### src/rtl/multi_debouncer.sv
// multi_debouncer: CHANNELS independent debouncers for mechanical inputs.
// Each channel runs its raw input through a synchroniser chain. It then
// requires the synchronised level to differ from the current output for
// MAX_CLK_COUNT consecutive cycles before it accepts the new level.
// Each channel produces a clean level, one-cycle rise/fall pulses and an
// optional long-press pulse. any_change is a registered summary of all
// rise/fall pulses.
module multi_debouncer #(
    parameter int CHANNELS    = 4,
    parameter int CLK_FREQ    = 50,
    parameter int TIME_DELAY  = 1,
    parameter int HOLD_TIME   = 0,
    parameter int SYNC_STAGES = 2,
    parameter bit RESET_VALUE = 1'b0
) (
    input  logic                clk,
    input  logic                rstN,
    input  logic [CHANNELS-1:0] value_in,
    output logic [CHANNELS-1:0] value_out,
    output logic [CHANNELS-1:0] rise_pulse,
    output logic [CHANNELS-1:0] fall_pulse,
    output logic [CHANNELS-1:0] hold_pulse,
    output logic                any_change
);

    localparam int MAX_CLK_COUNT  = TIME_DELAY * CLK_FREQ * 1000;
    localparam int HOLD_CLK_COUNT = HOLD_TIME * CLK_FREQ * 1000;
    localparam int CNT_W          = $clog2(MAX_CLK_COUNT + 1);
    localparam logic [CNT_W-1:0] CNT_LAST = CNT_W'(MAX_CLK_COUNT - 1);

    // Parameter sanity: a window shorter than two cycles cannot filter anything.
    if (MAX_CLK_COUNT < 2) begin : g_bad_max
        $error("multi_debouncer: MAX_CLK_COUNT must be at least 2");
    end
    if (SYNC_STAGES < 2) begin : g_bad_sync
        $error("multi_debouncer: SYNC_STAGES must be at least 2");
    end
    if (CHANNELS < 1) begin : g_bad_ch
        $error("multi_debouncer: CHANNELS must be at least 1");
    end

    typedef enum logic {
        ST_STABLE  = 1'b0,
        ST_PENDING = 1'b1
    } state_t;

    logic any_change_reg;

    genvar gi;
    generate
        for (gi = 0; gi < CHANNELS; gi++) begin : g_ch
            logic [SYNC_STAGES-1:0] sync_reg;
            logic                   sync_bit;
            state_t                 state_reg, state_next;
            logic [CNT_W-1:0]       cnt_reg, cnt_next;
            logic                   out_reg, out_next;
            logic                   rise_reg, rise_next;
            logic                   fall_reg, fall_next;

            // Shift the raw input through the synchroniser chain; only the last stage is used.
            always_ff @(posedge clk or negedge rstN) begin
                if (!rstN) begin
                    sync_reg <= {SYNC_STAGES{RESET_VALUE}};
                end else begin
                    sync_reg <= {sync_reg[SYNC_STAGES-2:0], value_in[gi]};
                end
            end

            assign sync_bit = sync_reg[SYNC_STAGES-1];

            // State register: FSM state, stability counter, clean level and edge pulses.
            always_ff @(posedge clk or negedge rstN) begin
                if (!rstN) begin
                    state_reg <= ST_STABLE;
                    cnt_reg   <= '0;
                    out_reg   <= RESET_VALUE;
                    rise_reg  <= 1'b0;
                    fall_reg  <= 1'b0;
                end else begin
                    state_reg <= state_next;
                    cnt_reg   <= cnt_next;
                    out_reg   <= out_next;
                    rise_reg  <= rise_next;
                    fall_reg  <= fall_next;
                end
            end

            // Next state: leave STABLE on a mismatch, return on agreement or a completed window.
            always_comb begin
                state_next = state_reg;
                case (state_reg)
                    ST_STABLE: begin
                        if (sync_bit != out_reg) begin
                            state_next = ST_PENDING;
                        end
                    end
                    ST_PENDING: begin
                        if ((sync_bit == out_reg) || (cnt_reg == CNT_LAST)) begin
                            state_next = ST_STABLE;
                        end
                    end
                    default: state_next = ST_STABLE;
                endcase
            end

            // Outputs: count mismatching cycles and accept the new level once the window is full.
            always_comb begin
                cnt_next  = '0;
                out_next  = out_reg;
                rise_next = 1'b0;
                fall_next = 1'b0;
                case (state_reg)
                    ST_STABLE: begin
                        // The first mismatching edge already counts towards the window.
                        if (sync_bit != out_reg) begin
                            cnt_next = cnt_reg + 1'b1;
                        end
                    end
                    ST_PENDING: begin
                        // Agreement falls through with cnt_next = 0: a restart, never a decrement.
                        if (sync_bit != out_reg) begin
                            if (cnt_reg == CNT_LAST) begin
                                out_next  = sync_bit;
                                rise_next = sync_bit;
                                fall_next = ~sync_bit;
                            end else begin
                                cnt_next = cnt_reg + 1'b1;
                            end
                        end
                    end
                    default: cnt_next = '0;
                endcase
            end

            assign value_out[gi]  = out_reg;
            assign rise_pulse[gi] = rise_reg;
            assign fall_pulse[gi] = fall_reg;

            if (HOLD_CLK_COUNT > 0) begin : g_hold
                localparam int HCNT_W = $clog2(HOLD_CLK_COUNT + 1);
                localparam logic [HCNT_W-1:0] HOLD_LAST = HCNT_W'(HOLD_CLK_COUNT - 1);
                localparam logic [HCNT_W-1:0] HOLD_FULL = HCNT_W'(HOLD_CLK_COUNT);

                logic [HCNT_W-1:0] hcnt_reg;
                logic              hold_reg;

                // Count cycles with the output high; saturate after the single long-press pulse.
                always_ff @(posedge clk or negedge rstN) begin
                    if (!rstN) begin
                        hcnt_reg <= '0;
                        hold_reg <= 1'b0;
                    end else begin
                        hold_reg <= 1'b0;
                        if (!out_reg) begin
                            hcnt_reg <= '0;
                        end else if (hcnt_reg == HOLD_LAST) begin
                            hcnt_reg <= HOLD_FULL;
                            hold_reg <= 1'b1;
                        end else if (hcnt_reg != HOLD_FULL) begin
                            hcnt_reg <= hcnt_reg + 1'b1;
                        end
                    end
                end

                assign hold_pulse[gi] = hold_reg;
            end else begin : g_no_hold
                assign hold_pulse[gi] = 1'b0;
            end
        end
    endgenerate

    // Flag, one cycle late, that at least one channel produced an edge pulse.
    always_ff @(posedge clk or negedge rstN) begin
        if (!rstN) begin
            any_change_reg <= 1'b0;
        end else begin
            any_change_reg <= |(rise_pulse | fall_pulse);
        end
    end

    assign any_change = any_change_reg;

endmodule

### config.mk
export PLATFORM = ihp-sg13g2
export DESIGN_NAME = multi_debouncer
export DESIGN_NICKNAME = d
export VERILOG_FILES = /design/src/rtl/multi_debouncer.sv
export SDC_FILE = /design/constraint.sdc
export NUM_CORES = 1
export LEC_CHECK = 0
export BUFFER_PORTS_ARGS = -buffer_cell sg13g2_buf_2
export CORE_MARGIN = 22
export CORE_UTILIZATION = 50
export DETAILED_ROUTE_END_ITERATION = 6
export PLACE_DENSITY = 0.74
export SLEW_MARGIN = 5
export SYNTH_ARGS = -nofsm -noshare
export SYNTH_HDL_FRONTEND = slang
export SYNTH_SLANG_ARGS = --single-unit
### constraint.sdc
create_clock -name clk -period 1.8 [get_ports clk]
set_input_delay 0 -clock clk [delete_from_list [all_inputs] [get_ports clk]]
set_output_delay 0 -clock clk [all_outputs]
set_load 0.01 [all_outputs]
**Word level (Yosys, flattened, before mapping)**

Index checks and enable logic that the tools add are counted.

- Word-level logic and storage cells: 111
- Input bits: 6
- Output and inout bits: 17
- Flip-flop bits (word level): 89

- Bitwise logic cells: 9
- Equal/unequal tests: 12
- Mux-type cells: 52
- Add/subtract/negate cells: 4
- Reduce and logical (&&, ||, !) cells: 9

Operators with widths:

| operator | number |
|---|---|
| 16-bit 2-to-1 mux | 12 |
| 16-bit case mux with 2 select lines | 4 |
| 16-bit by 1-bit adder with 16-bit output (second input constant) | 4 |
| 16-bit equality test (second input constant) | 4 |
| 1-bit 2-to-1 mux | 32 |
| 3-bit AND reduction | 4 |
| 1-bit inverter | 8 |
| 1-bit case mux with 2 select lines | 4 |
| 1-bit equality test | 4 |
| 1-bit logical OR | 4 |
| 1-bit inequality test | 4 |
| 4-bit OR | 1 |
| 4-bit OR reduction | 1 |

**Logic depth before layout (Yosys ltp)**

Gate-level depths: netlist of the first run.

- Word-level depth: 4
- Mapped depth: 6
- Mapped depth without buffers: 4

**Least setup slack after synthesis of the first run**

No wires, ideal clock.

- Kind: flip-flop to flip-flop
- Start point: register g_ch[1].cnt_reg[0]
- End point: register g_ch[1].cnt_reg[15]
- Setup time: 138 ps
- Clock period less this slack: 1115 ps
- Path slack: 685 ps
- Buffers on the path: 1
- Required time: 1662 ps
- Arrival: 976 ps
- Cell stages (with the launch flop): 6
- Path through: dfrbpq_1 -> nand4_1 -> buf_4 -> nor4_1 -> mux2_1 -> nor4_1

- Cells in the longest elaborated chain, start to end: 4
- Elaborated cells between the ends (all ways): 6
- Classes of those cells: add/sub: 1; eq/ne: 1; mux: 4

Ends and longest elaborated chain:

| element | line | RTL |
|---|---|---|
| from (decl) | 55 | `logic [CNT_W-1:0] cnt_reg, cnt_next;` |
| from (signal assigned) | 81 | `cnt_reg <= cnt_next;` |
| 16-bit by 1-bit adder with 16-bit output / 16-bit equality test (equally long branches) | 116, 127, 122 |  |
| 16-bit 2-to-1 mux | 122 | `if (cnt_reg == CNT_LAST) begin` |
| 16-bit 2-to-1 mux | 121 | `if (sync_bit != out_reg) begin` |
| 16-bit case mux with 2 select lines * | 112 | `case (state_reg)` |
| named net g_ch[1].cnt_next[15] | 55 |  |

The timed path passes the listed nets; every way through them passes the cells marked *.
A chain may end at the register's enable or synchronous reset.

**Worst setup path after layout of the first run**

- Start point: register g_ch[1].cnt_reg[0]
- End point: register g_ch[1].cnt_reg[13]

The elaborated chain is that of the path after synthesis.

==> results of run 1 <==
[repair_timing]
action	in CTS	in global routing
gates resized for setup	0	0
endpoints found under the hold margin	7	0
hold buffers	5	0
[worst min-delay path by stage]
stage	depth (start not counted)	from	end
2_1_floorplan	0	value_in[0]	g_ch[0].sync_reg[0]$_DFF_PN0_
6_report	2	value_in[0]	g_ch[0].sync_reg[0]$_DFF_PN0_
5_1_grt	2	value_in[3]	g_ch[3].sync_reg[0]$_DFF_PN0_
4_1_cts	2	value_in[2]	g_ch[2].sync_reg[0]$_DFF_PN0_
3_3_place_gp	1	value_in[2]	g_ch[2].sync_reg[0]$_DFF_PN0_
3_5_place_dp	1	value_in[2]	g_ch[2].sync_reg[0]$_DFF_PN0_
[metal layers]
metal / GRT usage / vias to the layer above
Metal5: 0 / -
Metal4: 0 / 5
Metal3: 0.0784 / 63
Metal2: 0.140 / 1272
Metal1: - / 1539
[cells in the mapped netlist]
| cell type | count |
|---|---|
| buf_1 | 20 |
| or2_1 | 2 |
| nor3_1 | 32 |
| nand4_1 | 14 |
| o21ai_1 | 8 |
| xor2_1 | 8 |
| tielo | 1 |
| and4_1 | 4 |
| or4_2 | 2 |
| nand2_1 | 21 |
| buf_4 | 4 |
| xnor2_1 | 42 |
| buf_8 | 4 |
| nand2b_1 | 6 |
| dfrbpq_1 | 89 |
| nand3_1 | 8 |
| nor4_1 | 24 |
| nor4_2 | 4 |
| inv_1 | 24 |
| mux2_1 | 8 |
| and2_1 | 8 |
| or4_1 | 2 |
| nor2_1 | 53 |
| or3_1 | 8 |
| nor2b_1 | 5 |
| a21oi_1 | 8 |
[through the flow]
step	cells	util	power, uW	setup slack (ns)
floorplan	412	-	2780	0.685
global placement	431	0.518	2820	0.546
detailed placement	431	0.518	2820	0.493
CTS	460	0.552	4000	0.478
global route	460	0.552	4070	0.355
finish	460	0.552	3970	0.477
[critical path: cells and delay by family, from the launching register on]
kind | cells | cell delay (ns)
AO/OA/AOI/OAI | 1 | 0.07
flip-flops | 1 | 0.23
AND/OR/NAND/NOR | 3 | 0.70
buffers and inverters | 1 | 0.19
[power by group]
group	internal (uW)	switching, uW	total (uW)
sequential	2700	19.2	2720
clock	681	484	1170
combinational	30.4	50.8	81.2
total	3410	554	3970
[area by class of cell]
| cell class | instances | area, um2 | area share |
|---|---|---|---|
| Clock buffer | 17 | 392 | 0.0476 |
| Clock inverter | 7 | 38.1 | 0.00463 |
| Inverter | 24 | 131 | 0.0159 |
| Multi-Input combinational cell | 267 | 2830 | 0.343 |
| Sequential cell | 89 | 4360 | 0.529 |
| Tie cell | 4 | 29.0 | 0.00353 |
| Timing Repair Buffer | 52 | 457 | 0.0555 |
[kinds of logic after synthesis]
logic type,after synthesis,share of synthesized area
buffers and inverters,52,0.0562
muxes,8,0.0190
other,1,0.000952
xor gates and xnor gates,50,0.0952
and+or+nand+nor,193,0.238
AOI/OAI and AO/OA,16,0.0190
DFF,89,0.572
==> results.yml, run 1 <==
grt:
  grt_pass1_wl_um: 17100
  antenna_found_initial: 0
  grt_max_degree: 17
  grt_overflow: 0
  track_usage: 0.0527
  grt_pass1_vias: 2936
floorplanning:
  rows: 32
  taps: 0
  fp.dieH_um: 167
  pin_count: 23
  core_area_mm2: 0.0149
  start_util: 0.511
  die-area_mm2: 0.0281
  die_w_um: 167
cells_and_area:
  finalInstanceArea_mm2: 0.00824
  finalNetCount: 461
  final_common_cell: "dfrbpq_1"
  layout-drive-gt1-share: 0.0913
  largest_register_ffs: 64
  n_antenna_cell: 0
  layout.cells.most_common_list: "89 x dfrbpq_1, 53 x nor2_1, 42 x xnor2_1, 32 x nor3_1, 31 x inv_1"
  fillers: 765
  area_growth_pct: 8.02
routing:
  dr.first_iter.drc_count: 165
  dr_wl_metal3_um: 4220
  routed_via_density: 6.26
  route.metal4.wl_um: 281
  highest_layer: "Metal5"
  wl_metal2_um: 5750
  vias: 2879
  drt_pre_antenna_iters: 5
  post_drt_wl_per_cell_um: 22.3
  drc: 0
  routed_wl_um: 10300
  ant_nets: 0
cts:
  cts_tree: "built"
  clk_latency_ns: 0.33
  cts_sinks: 89
  cts_buffers: 17
  path_clk_slew_ns: 0.03
  cts_buffer_depth: 2
  cts_root_buf: "buf_4"
  h-tree-depth: 4
  cts_setup_buffers: 0
worst_setup_path:
  max_stage_delay_ns: 0.28
  start_kind: "flop"
  worst_r2r_path_depth: 5
  worstPathRequired_ns: 2.01
  cpMaxStageDelayCell: "or4_1"
  r2r_start: "g_ch[1].cnt_reg[0]$_DFF_PN0_"
  worstPathMaxFanout: 6
  endpoint: "g_ch[1].cnt_reg[13]$_DFF_PN0_"
  r2r_slack_ns: 0.48
  timing.rr.end: "g_ch[1].cnt_reg[13]$_DFF_PN0_"
  crit_path_start: "g_ch[1].cnt_reg[0]$_DFF_PN0_"
  end_kind: "flop"
  crit_type: "flop to flop"
  crit_chain: "nand4_1, buf_1, or4_1, or3_1, a21oi_1"
  cp.arrival_ns: 1.53
timing:
  period_needed_ns: 1.32
  fin_crit_sh: 0.735
  fin_setup_tns_ns: 0
  setup_viol: 0
  slew_headroom: 0.884
  drv_slew: 0
  holdWs_ns: 0.129
  skew_ns: 0.00443
  drv_fanout: 1
  fmaxAchievable_ghz: 0.756
  rsz0062_at_grt: "no"
  tightest_slew_ns: 0.290
  final_hold_viol_count: 0
power_and_ir_drop:
  power.density_mw_per_mm2: 482
  irDropWorstVdd_mv: 7.07
  cellLeakagePower_uw: 0.463
synthesis:
  ys_ff_latch: 89
  yosys.area.top_type: "dfrbpq_1"
  post_synth_num_cell_types: 26
  syn_area_per_cell_um2: 18.6
  synthCells: 409
  synthTopCellsByArea: "dfrbpq_1 57%, xnor2_1 8.0%, nor2_1 5.0%"
  yosysTopAreaCellShare: 0.572
  ys_seq_area_frac: 0.572
  yosysWarnings: 1
  synth_area_mm2: 0.00762
place:
  dp_hpwl_um: 7690
  dpl-instance-area_mm2: 0.00772
  portBuffers: 18
  gp_congestion: 0.513
flow_run:
  maxCapViolCount: 0
status:
  status: "complete, but fails checks"
  violations: "max-fanout violations"
min_path:
  hold_class: "primary input to flop"
Power figures use the tool's default switching activity.
==> run 2: changes to the inputs <==
--- a/config.mk
+++ b/config.mk
@@ -9,7 +9,7 @@
 export CORE_MARGIN = 22
 export CORE_UTILIZATION = 50
 export DETAILED_ROUTE_END_ITERATION = 6
-export PLACE_DENSITY = 0.74
+export PLACE_DENSITY = 0.77
 export SLEW_MARGIN = 5
 export SYNTH_ARGS = -nofsm -noshare
 export SYNTH_HDL_FRONTEND = slang
==> constraint.sdc (replaced) <==
create_clock -name clk -period 1.1 [get_ports clk]
set_input_delay 0 -clock clk [delete_from_list [all_inputs] [get_ports clk]]
set_output_delay 0 -clock clk [all_outputs]
set_load 0.01 [all_outputs]
==> run 2 against run 1 <==
Net effect: the run still ends with max-fanout violations unresolved; final area rose by 8.3%; clock power increased by 63%; sequential power grew 63%; first-iteration DRC count up 38%; global-route usage is 0.47 points higher; count of clock-buffer cells in the layout unchanged; sequential cell count unchanged; core utilization up 4.6 points; setup slack worse by 0.46 ns; maximum frequency up 22%; combinational power rose by 120%; non-clock buffer count increased by 43; largest cell class unchanged.
==> results.yml, run 2 (same netlist as run 1, synthesis figures left out) <==
min_path:
  hold_class: "primary input to async pin"
routing:
  drt_pre_antenna_iters: 4
  post_drt_wl_per_cell_um: 23.5
  dr.first_iter.drc_count: 227
  ant_nets: 0
  drc: 0
  routed_wl_um: 11800
  vias: 3147
  routed_via_density: 6.26
cells_and_area:
  area_growth_pct: 17.0
  largest_register_ffs: 64
  final_common_cell: "dfrbpq_1"
  fin_cells: 503
  fillers: 733
  finalNetCount: 504
  n_antenna_cell: 0
  fin_util: 0.598
  multi_input_area_mm2: 0.00306
  ff_latch_area_mm2: 0.00438
  layout.cells.most_common_list: "80 x dfrbpq_1, 54 x buf_1, 52 x nor2_1, 42 x xnor2_1, 31 x inv_1"
  layout-drive-gt1-share: 0.193
timing:
  rsz0062_at_grt: "yes"
  slew_headroom: 0.804
  setup_slack_ns: 0.0128
  tightest_slew_ns: 0.492
  fin_crit_sh: 0.988
  skew_ns: 0.00533
  holdWs_ns: 0.0418
  fmaxAchievable_ghz: 0.920
  setup_viol: 0
  final_hold_viol_count: 0
  period_needed_ns: 1.09
  drv_fanout: 1
  drv_slew: 0
grt:
  grt_pass1_wl_um: 18600
  use_metal2: 0.152
  metal4_usage: 0.00177
  grtUsagemetal3: 0.0837
  antenna_found_initial: 0
  grt-busiest-layer: "Metal2"
  grt_pass1_vias: 3082
  track_usage: 0.0573
  grt_overflow: 0
  grt_max_degree: 17
status:
  violations: "max-fanout violations"
  status: "complete, but fails checks"
cts:
  cts_tree: "built"
  clk_latency_ns: 0.34
  cts_sinks: 89
  cts_buffers: 17
  cts_root_buf: "buf_4"
  h-tree-depth: 4
  cts_buffer_depth: 2
  path_clk_slew_ns: 0.04
worst_setup_path:
  start_kind: "flop"
  end_kind: "flop"
  cp.arrival_ns: 1.31
  worstPathMaxFanout: 4
  r2r_start: "g_ch[0].cnt_reg[0]$_DFF_PN0_"
  crit_path_start: "g_ch[0].cnt_reg[0]$_DFF_PN0_"
  worstPathRequired_ns: 1.32
  crit_type: "flop to flop"
floorplanning:
  rows: 32
  pin_count: 23
  die_w_um: 167
  start_util: 0.511
  taps: 0
  die-area_mm2: 0.0281
  fp.dieH_um: 167
  core_area_mm2: 0.0149
place:
  portBuffers: 18
  dp_hpwl_um: 8520
  dpl.cell_count: 462
  place_ws_ns: -0.0482
  gp_congestion: 0.500
power_and_ir_drop:
  irDropWorstVdd_mv: 13.3
  power.density_mw_per_mm2: 731
  cellLeakagePower_uw: 0.431
flow_run:
  maxCapViolCount: 0
run 2: cell count changes in the layout (fill, tap and decap cells not counted), moves of 4 or more:
cell      previous run  this run
nor3_1              32        26
nor4_2               4        19
buf_2               19        27
buf_4                1         5
buf_1               28        54
buf_8               16        22
nor4_1              24         9
and4_1               4         0
dfrbpq_2             0         9
nor3_2               0         6
dfrbpq_1            89        80
and4_2               0         4
run 2: per-stage QoR:
step | area, um2 | power (uW) | TNS (ns)
after floorplan | 7690 | 4540 | 0
after global placement | 8040 | 4630 | 0
after detailed placement | 8040 | 4640 | -0.229
after CTS | 8580 | 6550 | -0.00132
after global routing | 8920 | 6700 | -0.404
final | 8920 | 6520 | 0
run 2: critical path, stage by stage (launching register included):
cell and delay [ns]:
dfrbpq_2 0.19, nand4_1 0.13, buf_2 0.13, nor4_2 0.11, and4_2 0.25, mux2_1 0.18
run 2: path summary, 6_finish.rpt:
kind	slack, ns	depth (start not counted)	endpoint
max	0.01	5	g_ch[0].out_reg$_DFFE_PN0P_
min	0.04	2	g_ch[0].fall_reg$_DFF_PN0_
max reg2reg	0.01	5	g_ch[0].out_reg$_DFFE_PN0P_
min reg2reg	0.20	0	g_ch[0].sync_reg[1]$_DFF_PN0_
max in group asynchronous	0.77	3	g_ch[2].cnt_reg[4]$_DFF_PN0_
min in group clk	0.13	2	g_ch[1].sync_reg[0]$_DFF_PN0_
run 2: area by class of cell:
cell class,count,area share
repair buffers,95,0.101
clock inverters,7,0.00427
multi-input cells,267,0.342
tie cells,4,0.00325
clock buffers,17,0.0439
inverters,24,0.0146
flip-flops and latches,89,0.490
run 2: report_power, final:
part / total (uW) / internal (uW) / switching (uW)
Sequential: 4440 / 4420 / 17.8
Combinational: 175 / 65.6 / 110
Clock: 1910 / 1120 / 789
run 2: repair_timing:
item                                    in CTS  in global routing
gates resized for setup                      6                 43
setup buffers                                4                 10
endpoints found under the setup margin      23                 48
hold buffers                                 4                  0
pin swaps                                    7                 28
gates cloned                                 0                  0
endpoints found under the hold margin        4                  0
run 2: per-layer routing:
layer	share of wire	wire length (um)
Metal5	0	0
Metal4	0.039	460
Metal3	0.39	4650
Metal2	0.57	6720
==> run 3: changes to the inputs <==
--- a/config.mk
+++ b/config.mk
@@ -8,6 +8,7 @@
 export BUFFER_PORTS_ARGS = -buffer_cell sg13g2_buf_2
 export CORE_MARGIN = 22
 export CORE_UTILIZATION = 50
+export CTS_BUF_LIST = sg13g2_buf_8 sg13g2_buf_16
 export DETAILED_ROUTE_END_ITERATION = 6
 export PLACE_DENSITY = 0.77
 export SLEW_MARGIN = 5
==> run 3 against run 2 <==
Net effect: the run ends with max-fanout violations, negative setup slack unresolved; first-iteration DRC count shrank 34%; critical path depth shrank 1; combinational power is essentially flat; sequential power is essentially flat; total power grew 19%.
==> results.yml, run 3 (same netlist as run 1, synthesis figures left out) <==
status:
  status: "complete, but fails checks"
  violations: "max-fanout violations, negative setup slack"
timing:
  rsz0062_at_grt: "yes"
  tightest_slew_ns: 0.478
  slew_headroom: 0.809
  fin_crit_sh: 1.04
  fmaxAchievable_ghz: 0.877
  holdWs_ns: 0.0900
  skew_ns: 0.00845
  final_hold_viol_count: 0
  setup_slack_ns: -0.0403
  drv_fanout: 1
  drv_slew: 0
  period_needed_ns: 1.14
  setup_viol: 8
grt:
  grt_pass1_vias: 3129
  track_usage: 0.0592
  antenna_found_initial: 0
  grt_max_degree: 17
  grt_pass1_wl_um: 19300
  grt_overflow: 0
floorplanning:
  core_area_mm2: 0.0149
  start_util: 0.511
  rows: 32
  fp.dieH_um: 167
  die-area_mm2: 0.0281
  die_w_um: 167
  taps: 0
  pin_count: 23
worst_setup_path:
  cpMaxStageDelayCell: "and4_2"
  cp.arrival_ns: 1.31
  worstPathRequired_ns: 1.27
  start_kind: "flop"
  max_stage_delay_ns: 0.27
  crit_chain: "nand2b_1, nor4_1, and4_2, mux2_1"
  end_kind: "flop"
  crit_type: "flop to flop"
  worstPathMaxFanout: 5
place:
  portBuffers: 18
  dp_hpwl_um: 8520
  gp_congestion: 0.500
  place_ws_ns: -0.0482
  dpl.cell_count: 462
power_and_ir_drop:
  power.density_mw_per_mm2: 838
  cellLeakagePower_uw: 0.418
  seqPwrFrac: 0.571
  power_frac_clock: 0.406
  power_switching_share: 0.141
  intPower_uw: 6690
  p_comb_frac: 0.023
  irDropWorstVdd_mv: 14.7
  p_switching_uw: 1100
routing:
  dr.first_iter.drc_count: 149
  routed_via_density: 6.35
  vias: 3200
  ant_nets: 0
  routed_wl_um: 12400
  drc: 0
  drt_pre_antenna_iters: 4
  post_drt_wl_per_cell_um: 24.7
cts:
  cts_sinks: 89
  h-tree-depth: 4
  cts_tree: "built"
  cts_buffers: 17
  cts_buffer_depth: 2
  cts_root_buf: "buf_8"
  path_clk_slew_ns: 0.03
  clk_latency_ns: 0.30
cells_and_area:
  area_growth_pct: 21.9
  finalNetCount: 505
  layout.cells.most_common_list: "84 x dfrbpq_1, 55 x buf_1, 52 x nor2_1, 42 x xnor2_1, 31 x inv_1"
  layout-drive-gt1-share: 0.194
  fillers: 698
  final_common_cell: "dfrbpq_1"
  n_antenna_cell: 0
  largest_register_ffs: 64
  fin_cells: 504
min_path:
  hold_class: "primary input to async pin"
flow_run:
  maxCapViolCount: 0
run 3: worst paths after layout:
kind	from	endpoint	slack [ns]	depth (start not counted)
worst max register to register	g_ch[0].cnt_reg[7]$_DFF_PN0_	g_ch[0].out_reg$_DFFE_PN0P_	-0.04	4
max in group asynchronous	rstN	g_ch[2].sync_reg[1]$_DFF_PN0_	0.71	3
worst min register to register	g_ch[0].sync_reg[0]$_DFF_PN0_	g_ch[0].sync_reg[1]$_DFF_PN0_	0.19	0
min in group clk	value_in[1]	g_ch[1].sync_reg[0]$_DFF_PN0_	0.17	2
worst min-delay path	rstN	g_ch[0].fall_reg$_DFF_PN0_	0.09	2
worst max-delay path	g_ch[0].cnt_reg[7]$_DFF_PN0_	g_ch[0].out_reg$_DFFE_PN0P_	-0.04	4
run 3: layout make-up:
class | instances | area (um2) | area share
inverters | 24 | 131 | 0.0141
tie cells | 4 | 29.0 | 0.00312
clock inverters | 7 | 38.1 | 0.00410
clock buffers | 17 | 749 | 0.0806
multi-input cells | 267 | 3090 | 0.332
flip-flops and latches | 89 | 4370 | 0.470
repair buffers | 96 | 889 | 0.0957
run 3: worst max-delay path, delay by kind of cell, from the launching register on:
family	cells	cell delay, ns
multiplexers	1	0.17
flip-flops	1	0.23
AND/OR/NAND/NOR	3	0.63
run 3: per-layer routing:
metal,vias to the layer above,GRT usage,wire length (um),part of all wire
Metal1,1634,-,-,-
Metal2,1476,0.160,7120,0.57
Metal3,90,0.0848,4880,0.39
Metal4,0,0.000806,439,0.035
Metal5,-,0,0,0
run 3: timing repair:
item	4_1_cts	5_1_grt
setup buffers	4	10
hold buffers	4	0
pin swaps	7	21
setup endpoints to repair	29	50
gates resized for setup	5	42
endpoints found under the hold margin	4	0
run 3: per-stage QoR:
step / TNS [ns] / total power, uW / utilization / cell area, um2
after floorplan: 0 / 4540 / - / 7690
final: -0.189 / 7790 / 0.623 / 9290
after global routing: -1.57 / 7970 / 0.623 / 9290
after CTS: -0.0135 / 7820 / 0.599 / 8940
after detailed placement: -0.229 / 4640 / 0.539 / 8040
after global placement: 0 / 4630 / 0.539 / 8040
run 3: power by group through the flow:
stage	Clock, uW	Combinational (uW)	Sequential, uW
2_1_floorplan	0	54.6	4490
5_1_grt	3330	196	4450
3_3_place_gp	0	154	4480
6_report	3160	178	4450
3_5_place_dp	0	163	4480
4_1_cts	3200	172	4440
